===== config.mk =====
export PLATFORM = ihp-sg13g2
export DESIGN_NAME = instr_encoder_loader
export DESIGN_NICKNAME = d
export VERILOG_FILES = /design/src/rtl/instr_enc_pkg.sv /design/src/rtl/instr_field_pack.sv /design/src/rtl/instr_encoder_loader.sv
export SDC_FILE = /design/constraint.sdc
export NUM_CORES = 1
export LEC_CHECK = 0
export BUFFER_PORTS_ARGS = -buffer_cell sg13g2_buf_2
export CORE_UTILIZATION = 54
export CTS_BUF_LIST = sg13g2_buf_8
export DETAILED_ROUTE_END_ITERATION = 16
export GPL_TIMING_DRIVEN = 0
export PLACE_DENSITY_LB_ADDON = 0.3
export SLEW_MARGIN = 20
export SYNTH_ARGS = -nofsm -noshare
export SYNTH_HDL_FRONTEND = slang
export SYNTH_SLANG_ARGS = --single-unit

===== constraint.sdc =====
create_clock -name clk -period 1.5 [get_ports clk]
set_input_delay 0.3 -clock clk [delete_from_list [all_inputs] [get_ports clk]]
set_output_delay 0.3 -clock clk [all_outputs]
set_load 0.005 [all_outputs]

===== src/rtl/instr_enc_pkg.sv =====
// rtl/instr_enc_pkg.sv - instruction type codes, opcodes and loader state encoding
// Shared by the encoder/loader and the decoder side.
//   instr_type_e : in_type codes 0..8 (9..15 are unassigned and encode as NOP)
//   OP_*         : 7-bit major opcodes, one per instruction type
//   NOP_WORD     : addi x0,x0,0
//   load_state_e : loader FSM states
package instr_enc_pkg;

  typedef enum logic [3:0] {
    TYPE_R     = 4'd0,
    TYPE_I_ALU = 4'd1,
    TYPE_LOAD  = 4'd2,
    TYPE_S     = 4'd3,
    TYPE_B     = 4'd4,
    TYPE_LUI   = 4'd5,
    TYPE_AUIPC = 4'd6,
    TYPE_JAL   = 4'd7,
    TYPE_JALR  = 4'd8
  } instr_type_e;

  localparam logic [6:0] OP_R     = 7'b0110011;
  localparam logic [6:0] OP_I_ALU = 7'b0010011;
  localparam logic [6:0] OP_LOAD  = 7'b0000011;
  localparam logic [6:0] OP_S     = 7'b0100011;
  localparam logic [6:0] OP_B     = 7'b1100011;
  localparam logic [6:0] OP_LUI   = 7'b0110111;
  localparam logic [6:0] OP_AUIPC = 7'b0010111;
  localparam logic [6:0] OP_JAL   = 7'b1101111;
  localparam logic [6:0] OP_JALR  = 7'b1100111;

  localparam logic [31:0] NOP_WORD = 32'h0000_0013;

  typedef enum logic [1:0] {
    S_IDLE   = 2'd0,
    S_ACCEPT = 2'd1,
    S_WRITE  = 2'd2,
    S_DONE   = 2'd3
  } load_state_e;

endpackage


===== src/rtl/instr_field_pack.sv =====
// rtl/instr_field_pack.sv - combinational packing of instruction fields into a 32-bit word
// Ports:
//   in_type          : instruction type code (instr_type_e; 9..15 give NOP_WORD)
//   rd, rs1, rs2     : register indices
//   funct3, funct7   : function fields
//   imm              : byte offset (I/S/B/J) or upper value (U)
//   word             : packed instruction
module instr_field_pack
  import instr_enc_pkg::*;
(
  input  logic [3:0]  in_type,
  input  logic [4:0]  rd,
  input  logic [4:0]  rs1,
  input  logic [4:0]  rs2,
  input  logic [2:0]  funct3,
  input  logic [6:0]  funct7,
  input  logic [31:0] imm,
  output logic [31:0] word
);

  always_comb begin
    word = NOP_WORD;
    case (in_type)
      TYPE_R:     word = {funct7, rs2, rs1, funct3, rd, OP_R};
      TYPE_I_ALU: word = {imm[11:0], rs1, funct3, rd, OP_I_ALU};
      TYPE_LOAD:  word = {imm[11:0], rs1, funct3, rd, OP_LOAD};
      TYPE_JALR:  word = {imm[11:0], rs1, funct3, rd, OP_JALR};
      TYPE_S:     word = {imm[11:5], rs2, rs1, funct3, imm[4:0], OP_S};
      // Branch/jump offsets are even, so bit 0 is never stored.
      TYPE_B:     word = {imm[12], imm[10:5], rs2, rs1, funct3, imm[4:1], imm[11], OP_B};
      TYPE_LUI:   word = {imm[31:12], rd, OP_LUI};
      TYPE_AUIPC: word = {imm[31:12], rd, OP_AUIPC};
      TYPE_JAL:   word = {imm[20], imm[10:1], imm[11], imm[19:12], rd, OP_JAL};
      default:    word = NOP_WORD;
    endcase
  end

endmodule


===== src/rtl/instr_encoder_loader.sv =====
// rtl/instr_encoder_loader.sv - encodes instructions and writes them sequentially into imem
// Optional feature macro: INSTR_ENC_ERR_EN (sticky per-session encoding error flag).
// Ports:
//   clk, reset                 : clock, synchronous active-high reset
//   start, start_addr          : begin a load session at byte address start_addr
//   in_valid/in_ready/in_last  : instruction input handshake, in_last ends the session
//   in_type, rd, rs1, rs2,
//   funct3, funct7, imm        : instruction fields
//   imem_we/addr/wdata/ready   : memory write port, held until imem_ready
//   busy, done, count, err     : session status; done pulses one cycle, count = words written
module instr_encoder_loader
  import instr_enc_pkg::*;
#(
  parameter int DEPTH = 64
) (
  input  logic                       clk,
  input  logic                       reset,
  input  logic                       start,
  input  logic [31:0]                start_addr,
  input  logic                       in_valid,
  output logic                       in_ready,
  input  logic                       in_last,
  input  logic [3:0]                 in_type,
  input  logic [4:0]                 rd,
  input  logic [4:0]                 rs1,
  input  logic [4:0]                 rs2,
  input  logic [2:0]                 funct3,
  input  logic [6:0]                 funct7,
  input  logic [31:0]                imm,
  output logic                       imem_we,
  output logic [31:0]                imem_addr,
  output logic [31:0]                imem_wdata,
  input  logic                       imem_ready,
  output logic                       busy,
  output logic                       done,
  output logic [$clog2(DEPTH+1)-1:0] count,
  output logic                       err
);

  localparam int CW = $clog2(DEPTH + 1);

  load_state_e   state;
  logic          last_q;
  logic [31:0]   packed_word;
  logic [CW-1:0] count_next;

  instr_field_pack u_pack (
    .in_type (in_type),
    .rd      (rd),
    .rs1     (rs1),
    .rs2     (rs2),
    .funct3  (funct3),
    .funct7  (funct7),
    .imm     (imm),
    .word    (packed_word)
  );

  assign count_next = count + CW'(1);

  always_ff @(posedge clk) begin
    if (reset) begin
      state      <= S_IDLE;
      last_q     <= 1'b0;
      in_ready   <= 1'b0;
      imem_we    <= 1'b0;
      imem_addr  <= 32'd0;
      imem_wdata <= 32'd0;
      busy       <= 1'b0;
      done       <= 1'b0;
      count      <= '0;
    end else begin
      case (state)
        S_IDLE: begin
          if (start) begin
            imem_addr <= start_addr;
            count     <= '0;
            in_ready  <= 1'b1;
            busy      <= 1'b1;
            state     <= S_ACCEPT;
          end
        end
        S_ACCEPT: begin
          if (in_valid) begin
            imem_wdata <= packed_word;
            last_q     <= in_last;
            in_ready   <= 1'b0;
            imem_we    <= 1'b1;
            state      <= S_WRITE;
          end
        end
        S_WRITE: begin
          if (imem_ready) begin
            imem_addr <= imem_addr + 32'd4;
            count     <= count_next;
            imem_we   <= 1'b0;
            if (last_q || (count_next == CW'(DEPTH))) begin
              done  <= 1'b1;
              state <= S_DONE;
            end else begin
              in_ready <= 1'b1;
              state    <= S_ACCEPT;
            end
          end
        end
        S_DONE: begin
          done  <= 1'b0;
          busy  <= 1'b0;
          state <= S_IDLE;
        end
        default: state <= S_IDLE;
      endcase
    end
  end

`ifdef INSTR_ENC_ERR_EN
  logic word_bad;
  logic err_q;

  // Immediate must sign-extend from its encodable width; B/J offsets must be even.
  always_comb begin
    word_bad = 1'b1;
    case (in_type)
      TYPE_R, TYPE_LUI, TYPE_AUIPC:
        word_bad = 1'b0;
      TYPE_I_ALU, TYPE_LOAD, TYPE_JALR, TYPE_S:
        word_bad = (imm[31:11] != {21{imm[11]}});
      TYPE_B:
        word_bad = imm[0] | (imm[31:12] != {20{imm[12]}});
      TYPE_JAL:
        word_bad = imm[0] | (imm[31:20] != {12{imm[20]}});
      default:
        word_bad = 1'b1;
    endcase
  end

  always_ff @(posedge clk) begin
    if (reset) begin
      err_q <= 1'b0;
    end else if ((state == S_IDLE) && start) begin
      err_q <= 1'b0;
    end else if ((state == S_ACCEPT) && in_valid && word_bad) begin
      err_q <= 1'b1;
    end
  end

  assign err = err_q;
`else
  assign err = 1'b0;
`endif

endmodule


# Word-level counts from Yosys, hierarchy flattened
# Index checks and enable logic that the tools add are counted.
# classes
addsub	2
muxes	24
reduce_logical	15
n_eq_ne	17
# ops
op	n
one-hot mux 32 bit (9 select lines)	1
2-to-1 mux 32 bit	2
one-hot mux 32 bit (2 select lines)	1
adder 32 x 3 -> 32 bit, second input constant	1
equality test 4 x 3 -> 1 bit, second input constant	4
2-to-1 mux 7 bit	2
one-hot mux 7 bit (2 select lines)	1
AND reduction 3 bit	4
inequality test 2 bit, second input constant	5
equality test 4 x 2 -> 1 bit, second input constant	2
2-to-1 mux 1 bit	8
2-to-1 mux 2 bit	4
one-hot mux 2 bit (4 select lines)	1
nonzero test 2 bit	4
adder 7 x 1 -> 7 bit, second input constant	1
equality test 7 bit, second input constant	1
one-hot mux 1 bit (2 select lines)	3
AND reduction 5 bit	1
equality test 2 bit, second input constant	2
equality test 4 x 1 -> 1 bit, second input constant	1
equality test 4 bit, second input constant	1
zero test 4 bit	1
AND reduction 2 bit	2
one-hot mux 1 bit (3 select lines)	1
other kinds (4)	4
# totals
elab_cells	67
ff_bits	78

# Longest topological paths before layout
# Gate-level depths: netlist of the first run.
# depth
ltp_word	6
depth_mapped	8
depth_no_buf	5

# By module
# From an unflattened synthesis of the first run, not the netlist that was laid out.
# unflattened
cells_unflattened	664
area_unflattened_um2	9354.0
# by_module_without_submodules
module	seq_area_each_um2	area_per_inst_um2	cells_per_inst	instances
instr_encoder_loader	3821.1	7758.1	512	1
instr_field_pack	0.0	1595.9	152	1

# Worst setup path after synthesis of the first run
# No wires, ideal clock.
# synth_timing
path_kind	in2reg
startpoint	input port in_type[1]
endpoint	register imem_wdata[21]
n_path_buf	2
setup_slack_ps	288
stages	6
t_arrival_ps	1088
cell_sequence	buf_1 > xor2_1 > and2_1 > buf_1 > a221oi_1 > a21oi_1
# synth_via
elab_chain_len	2
elab_cells_between_ends	10
cone_classes	8 x eq/ne; 1 x mux; 1 x reduce/logical
# synth_lines
item	line	source
start, declared	instr_encoder_loader.sv:23	input logic [3:0] in_type,
equality test 4 x 3 -> 1 bit (tied with other cells)	instr_field_pack.sv:23	case (in_type)
one-hot mux 32 bit (9 select lines) *	instr_field_pack.sv:23	
end signal, assigned	instr_encoder_loader.sv:84	imem_wdata <= packed_word;
end, declared	instr_encoder_loader.sv:32	output logic [31:0] imem_wdata,
# Mark *: on every way between the ends. The rest lies on a longest branch, timed or not.
# A chain may end at the register's enable or synchronous reset.

# Worst setup path in the final report of the first run
# layout_timing
startpoint	register imem_addr[9]
endpoint	register imem_addr[27]
# layout_via
elab_chain_len	3
# layout_lines
item	line	source
start, declared	instr_encoder_loader.sv:31	output logic [31:0] imem_addr,
start signal, assigned	instr_encoder_loader.sv:75	imem_addr <= start_addr;
start signal, assigned	instr_encoder_loader.sv:93	imem_addr <= imem_addr + 32'd4;
adder 32 x 3 -> 32 bit	instr_encoder_loader.sv:93	
2-to-1 mux 32 bit	instr_encoder_loader.sv:92	if (imem_ready) begin
one-hot mux 32 bit (2 select lines)	instr_encoder_loader.sv:72	case (state)
# No other way between the ends. The select of a mux whose other input is x is not followed.

==> flow_summary.yaml, run 1 <==
cells_and_area:
  num_antenna_cells: 0
  design_area_um2: 11900
  finish.utilization_pct: 74.7
  multi_input_area_um2: 4520
  final_cell_mix: "189 x buf_2, 80 x o21ai_1, 77 x dfrbpq_1, 77 x tiehi, 75 x a21oi_1"
  drive_above_1_share_pct: 25.2
  final_common_cell: "buf_2"
  regArea_um2: 3770
  n_fill_cell: 772
  nets: 1032
  syn_to_final_growth_pct: 33.4
  instances_no_fill: 934
critical_path:
  crit_path_start_kind: "register"
  cp-startpoint: "imem_addr[9]$_SDFFE_PP0P_"
  slowest_stage: "nand4_1"
  r2r-start: "imem_addr[9]$_SDFFE_PP0P_"
  rr_endpoint: "imem_addr[27]$_SDFFE_PP0P_"
  cp-end-kind: "register"
  required_ns: 1.60
  reg2reg_slack_ns: 0.07
  reg2reg_depth: 5
  critical_path.max_stage_delay_ns: 0.33
  critical_path_class: "reg2reg"
  cp-endpoint: "imem_addr[27]$_SDFFE_PP0P_"
  worst-path-max-fanout: 7
  crit_arrival_ns: 1.54
  cpMostUsedCell: "nand3_1"
  cp_cell_sequence: "nand4_1 -> nor4_2 -> nand3_1 -> or4_1 -> nand3_1"
global_route:
  grt_overflow_total: 0
  grt_pass1_wl_um: 39500
  grtUsageTotal_pct: 13.2
  grt_max_degree: 17
  grt_pass1_vias: 5616
  antenna_found_initial: 0
clock_network:
  tritoncts: "done"
  clk_pin_slew_ns: 0.03
  insertion_delay_ns: 0.23
  clock_path_buffers: 2
  clockRootBuffer: "buf_8"
  cts_hold_buf: 0
  htreeDepth: 4
  clock-sinks: 77
  numCtsBuffers: 17
sta:
  slew_violations: 0
  max_freq_mhz: 698
  slew_headroom_pct: 87.6
  worst_pin_slew_ns: 0.312
  setup_violations: 0
  rsz0062_at_grt: "false"
  tns_ns: 0
  finalHoldViolCount: 0
  drv_fanout: 1
  post-route-period-util_pct: 95.5
  layout_setup_ws_ns: 0.0681
  finalCriticalPeriod_ns: 1.43
  holdWs_ns: 0.241
  fin_skew_ns: 0.00681
placed_design:
  dp_hpwl_um: 21000
  finalWeightedCongestion: 0.586
  place_area_um2: 11300
  port_buffers: 170
  pre_cts_ws_ns: -0.436
  dpl.cell_count: 907
power:
  power.share.clock_pct: 27.1
  intPower_mw: 4.09
  switching_share_pct: 20.3
  comb_power_share_pct: 14.3
  p_switching_mw: 1.04
  total_power_mw: 5.13
  power_frac_seq_pct: 58.6
  peakVddDrop_uv: 6050
  p_leak_nw: 322
  p_per_area_nw_per_um2: 430
die:
  die_area_um2: 26800
  die_h_um: 164
  tapCellCount: 0
  rows: 33
  io_pins: 175
  die_x_um: 164
  initial_core_util_pct: 56.0
  core_um2: 16000
logic_synthesis:
  yosysSeqAreaShare_pct: 42.1
  syn-cell-area_um2: 8950
  ys_top_cells_by_area: "dfrbpq_1 42%, o21ai_1 8.1%, a21oi_1 7.6%"
  netlist.area_leader.share_pct: 42.1
  syn_area_per_cell_um2: 14.4
  yosysWarnings: 1
  synthCells: 620
  ys_seq_elements: 77
  ys_types: 34
  synth_top_area_cell: "dfrbpq_1"
detailed_routing:
  wirelength_metal2_um: 12600
  avgViaCountPerCell: 6.37
  drt_iter0_drc: 550
  dr_wl_metal4_um: 2710
  wl_metal3_um: 10800
  firstDrtPassIters: 5
  ant_nets: 0
  drcViolationCount: 0
  wl_um: 26300
  wl_per_cell_um: 28.1
  num_vias: 5951
status:
  violations: "max-fanout violations"
  run_status: "finished with violations"
job:
  max_cap_viol_count: 0
hold_path:
  hp-class: "in2reg"
==> cell type report <==
type / instances / area share [%]
Buffer: 59 / 4.62
Clock buffer: 17 / 3.36
Clock inverter: 3 / 0.137
Inverter: 19 / 0.881
Multi-Input combinational cell: 462 / 37.9
Sequential cell: 77 / 31.6
Tie cell: 78 / 4.74
Timing Repair Buffer: 219 / 16.8
==> synth_stat cells, drive strengths merged <==
| master | count |
|---|---|
| a21o | 10 |
| a21oi | 75 |
| a221oi | 26 |
| a22oi | 31 |
| and2 | 19 |
| and3 | 4 |
| and4 | 2 |
| buf | 60 |
| dfrbpq | 77 |
| inv | 19 |
| mux2 | 7 |
| nand2 | 50 |
| nand2b | 14 |
| nand3 | 19 |
| nand3b | 2 |
| nand4 | 19 |
| nor2 | 46 |
| nor2b | 9 |
| nor3 | 25 |
| nor4 | 14 |
| o21ai | 80 |
| or2 | 2 |
| or3 | 1 |
| or4 | 2 |
| tiehi | 1 |
| tielo | 1 |
| xnor2 | 1 |
| xor2 | 4 |
==> layer usage <==
metal	up-vias	GRT usage (%)	share of wire, %
Metal3	418	19.3	41
Metal1	2864	-	-
Metal4	9	0.873	10
Metal2	2660	34.6	48
Metal5	-	0	0.33
==> critical path, delay by kind of cell, from the launching register on <==
family | cells | cell delay (ns)
AND/OR/NAND/NOR | 5 | 1.05
flip-flops | 1 | 0.26
==> kinds of logic (layout without fill, tap and decap cells) <==
family                 count (synthesis)  in the layout  synth area share, %
AND/OR/NAND/NOR                      228            228                 23.0
AO/OA/AOI/OAI                        222            222                 25.1
buffers and inverters                 79            317                 7.32
flip-flops                            77             77                 42.1
multiplexers                           7              7                 1.42
XOR/XNOR                               5              5                0.811
other                                  2             78                0.162
==> registers in the layout, summed over array words and instances, names as in the netlist <==
| register | cells |
|---|---|
| state | 2 |
| imem_wdata | 31 |
| done | 1 |
| busy | 1 |
| last_q | 1 |
| imem_addr | 32 |
| count | 7 |
| in_ready | 1 |
| imem_we | 1 |
==> what timing repair did <==
item,in CTS,in global routing
setup buffers,0,8
endpoints found under the setup margin,36,34
endpoints found under the hold margin,0,0
gates resized for setup,18,13
pin swaps,0,6
==> power groups by stage <==
stage                     clock (mW)  sequential [mW]  combinational [mW]
after floorplan                    0             3.02               0.364
after global placement             0             3.02               0.641
after detailed placement           0             3.03               0.695
after CTS                       1.40             3.01               0.710
after global routing            1.48             3.02               0.805
final                           1.39             3.01               0.733
==> worst min-delay path by stage <==
| stage | startpoint | to | slack (ns) | depth (start not counted) |
|---|---|---|---|---|
| 2_1_floorplan | last_q$_SDFFE_PP0P_ | last_q$_SDFFE_PP0P_ | 0.28 | 2 |
| 3_3_place_gp | imem_wdata[3]$_SDFFE_PP0P_ | imem_wdata[3]$_SDFFE_PP0P_ | 0.28 | 2 |
| 3_5_place_dp | imem_addr[0]$_SDFFE_PP0P_ | imem_addr[0]$_SDFFE_PP0P_ | 0.29 | 2 |
| 4_1_cts | imm[7] | imem_wdata[27]$_SDFFE_PP0P_ | 0.22 | 3 |
| 5_1_grt | start_addr[0] | imem_addr[0]$_SDFFE_PP0P_ | 0.23 | 3 |
| 6_report | imm[7] | imem_wdata[27]$_SDFFE_PP0P_ | 0.24 | 3 |
No activity file was read; power rests on OpenSTA's default activity.
==> run 2: changes to the inputs <==
- CORE_MARGIN: default -> 25
==> flow_summary.yaml, run 2 (synthesis gave the netlist of run 1 again) <==
sta:
  setup_violations: 0
  finalHoldViolCount: 0
  worst_pin_slew_ns: 0.289
  slew_headroom_pct: 88.5
  slew_violations: 0
  finalCriticalPeriod_ns: 1.44
  fin_skew_ns: 0.00900
  post-route-period-util_pct: 96.2
  max_freq_mhz: 693
  drv_fanout: 1
  layout_setup_ws_ns: 0.0566
  tns_ns: 0
  holdWs_ns: 0.240
detailed_routing:
  avgViaCountPerCell: 6.42
  num_vias: 6004
  drcViolationCount: 0
  firstDrtPassIters: 4
  wl_um: 27400
  drt_iter0_drc: 564
  wl_per_cell_um: 29.3
  ant_nets: 0
cells_and_area:
  nets: 1033
  n_fill_cell: 746
  largest_register: "imem_addr"
  syn_to_final_growth_pct: 33.4
  num_antenna_cells: 0
  design_area_um2: 11900
  drive_above_1_share_pct: 25.0
  top_regs: "imem_addr x32, imem_wdata x31, count x7"
  largest_reg_flops: 32
  final_common_cell: "buf_2"
  final_cell_mix: "190 x buf_2, 80 x o21ai_1, 77 x dfrbpq_1, 77 x tiehi, 75 x a21oi_1"
critical_path:
  slowest_stage: "nand4_1"
  reg2reg_depth: 6
  critical_path_buf_inv_count: 1
  crit_path_start_kind: "register"
  rr_endpoint: "imem_addr[30]$_SDFFE_PP0P_"
  critical_path_class: "reg2reg"
  reg2reg_slack_ns: 0.06
  cpLargestDelayFamily: "simple AND/OR/NAND/NOR gates"
  cp_cell_sequence: "and3_1 -> buf_1 -> nand4_1 -> nor3_1 -> mux2_1 -> nor3_1"
  r2r-start: "imem_addr[11]$_SDFFE_PP0P_"
  worst-path-max-fanout: 7
  required_ns: 1.60
  cp-end-kind: "register"
  crit_arrival_ns: 1.55
  critical_path.max_stage_delay_ns: 0.30
  cpMostUsedCell: "nor3_1"
global_route:
  grt_pass1_vias: 5650
  grt_overflow_total: 0
  grt_max_degree: 17
  antenna_found_initial: 0
  grtUsageTotal_pct: 11.5
  grt_pass1_wl_um: 40700
power:
  comb_power_share_pct: 14.4
  power.share.clock_pct: 27.1
  intPower_mw: 4.09
  power_frac_seq_pct: 58.5
  p_leak_nw: 328
  p_switching_mw: 1.05
  switching_share_pct: 20.4
  peakVddDrop_uv: 4460
  p_per_area_nw_per_um2: 431
placed_design:
  place_area_um2: 11300
  finalWeightedCongestion: 0.577
  dp_hpwl_um: 22300
  pre_cts_ws_ns: -0.391
  port_buffers: 170
job:
  max_cap_viol_count: 0
die:
  die_h_um: 179
  tapCellCount: 0
  io_pins: 175
  rows: 33
  die_area_um2: 32000
  initial_core_util_pct: 56.0
  die_x_um: 179
  core_um2: 16000
hold_path:
  worstHoldStart: "start_addr[28]"
  min_to: "imem_addr[28]$_SDFFE_PP0P_"
  hold_depth: 3
  hp-class: "in2reg"
clock_network:
  htreeDepth: 4
  tritoncts: "done"
  clock-sinks: 77
  clockRootBuffer: "buf_8"
  insertion_delay_ns: 0.23
  numCtsBuffers: 17
  clk_pin_slew_ns: 0.03
  cts_hold_buf: 0
  clock_path_buffers: 2
status:
  violations: "max-fanout violations"
  run_status: "finished with violations"
[run 2: routing by layer]
metal	routed length, µm	up-vias	part of all wire (%)	track usage, %
Metal2	13400	2745	49	29.8
Metal5	66	-	0.24	0
Metal1	-	2858	-	-
Metal3	11600	390	42	16.9
Metal4	2350	11	8.6	0.786
[run 2: worst register-to-register path, delay by kind of cell (launching register included)]
kind	cells	stage delay (ns)
buf+inv	1	0.14
flops	1	0.25
mux	1	0.20
simple gates	4	0.73
[run 2: timing repair]
item / CTS / global route
setup endpoints to repair: 38 / 52
setup buffers: 1 / 8
pin swaps: 0 / 4
resized for setup: 17 / 13
[run 2: cell type report]
class | instances | area, µm² | share of cell area [%]
multi-input combinational | 462 | 4530 | 37.9
inverter | 19 | 105 | 0.881
tie | 78 | 566 | 4.74
buffer | 59 | 552 | 4.62
timing repair buffer | 220 | 2000 | 16.8
clock inverter | 3 | 16.3 | 0.137
clock buffer | 17 | 401 | 3.36
sequential | 77 | 3770 | 31.6
[run 2: worst max path at each step]
stage / to / cells past startpoint / start
after floorplan: imem_wdata[21]$_SDFFE_PP0P_ / 6 / in_type[1]
after global placement: imem_wdata[30]$_SDFFE_PP0P_ / 7 / in_type[1]
after detailed placement: imem_addr[5]$_SDFFE_PP0P_ / 11 / imem_ready
after CTS: imem_addr[5]$_SDFFE_PP0P_ / 8 / state[0]$_SDFFE_PP0P_
after global routing: imem_addr[5]$_SDFFE_PP0P_ / 8 / state[0]$_SDFFE_PP0P_
final: imem_addr[30]$_SDFFE_PP0P_ / 6 / imem_addr[11]$_SDFFE_PP0P_
[run 2: stage by stage]
step / std cells / total power [mW] / util, %
2_1_floorplan: 696 / 3.38 / -
3_3_place_gp: 866 / 3.67 / 69.1
3_5_place_dp: 907 / 3.73 / 71.0
4_1_cts: 928 / 5.13 / 73.9
5_1_grt: 935 / 5.33 / 74.7
6_report: 935 / 5.14 / 74.7
[run 2: power by group through the flow]
stage | Combinational [mW] | Clock, mW | Sequential (mW)
floorplan | 0.364 | 0 | 3.02
global placement | 0.647 | 0 | 3.02
detailed placement | 0.701 | 0 | 3.03
CTS | 0.716 | 1.41 | 3.01
global route | 0.814 | 1.49 | 3.02
finish | 0.743 | 1.39 | 3.01
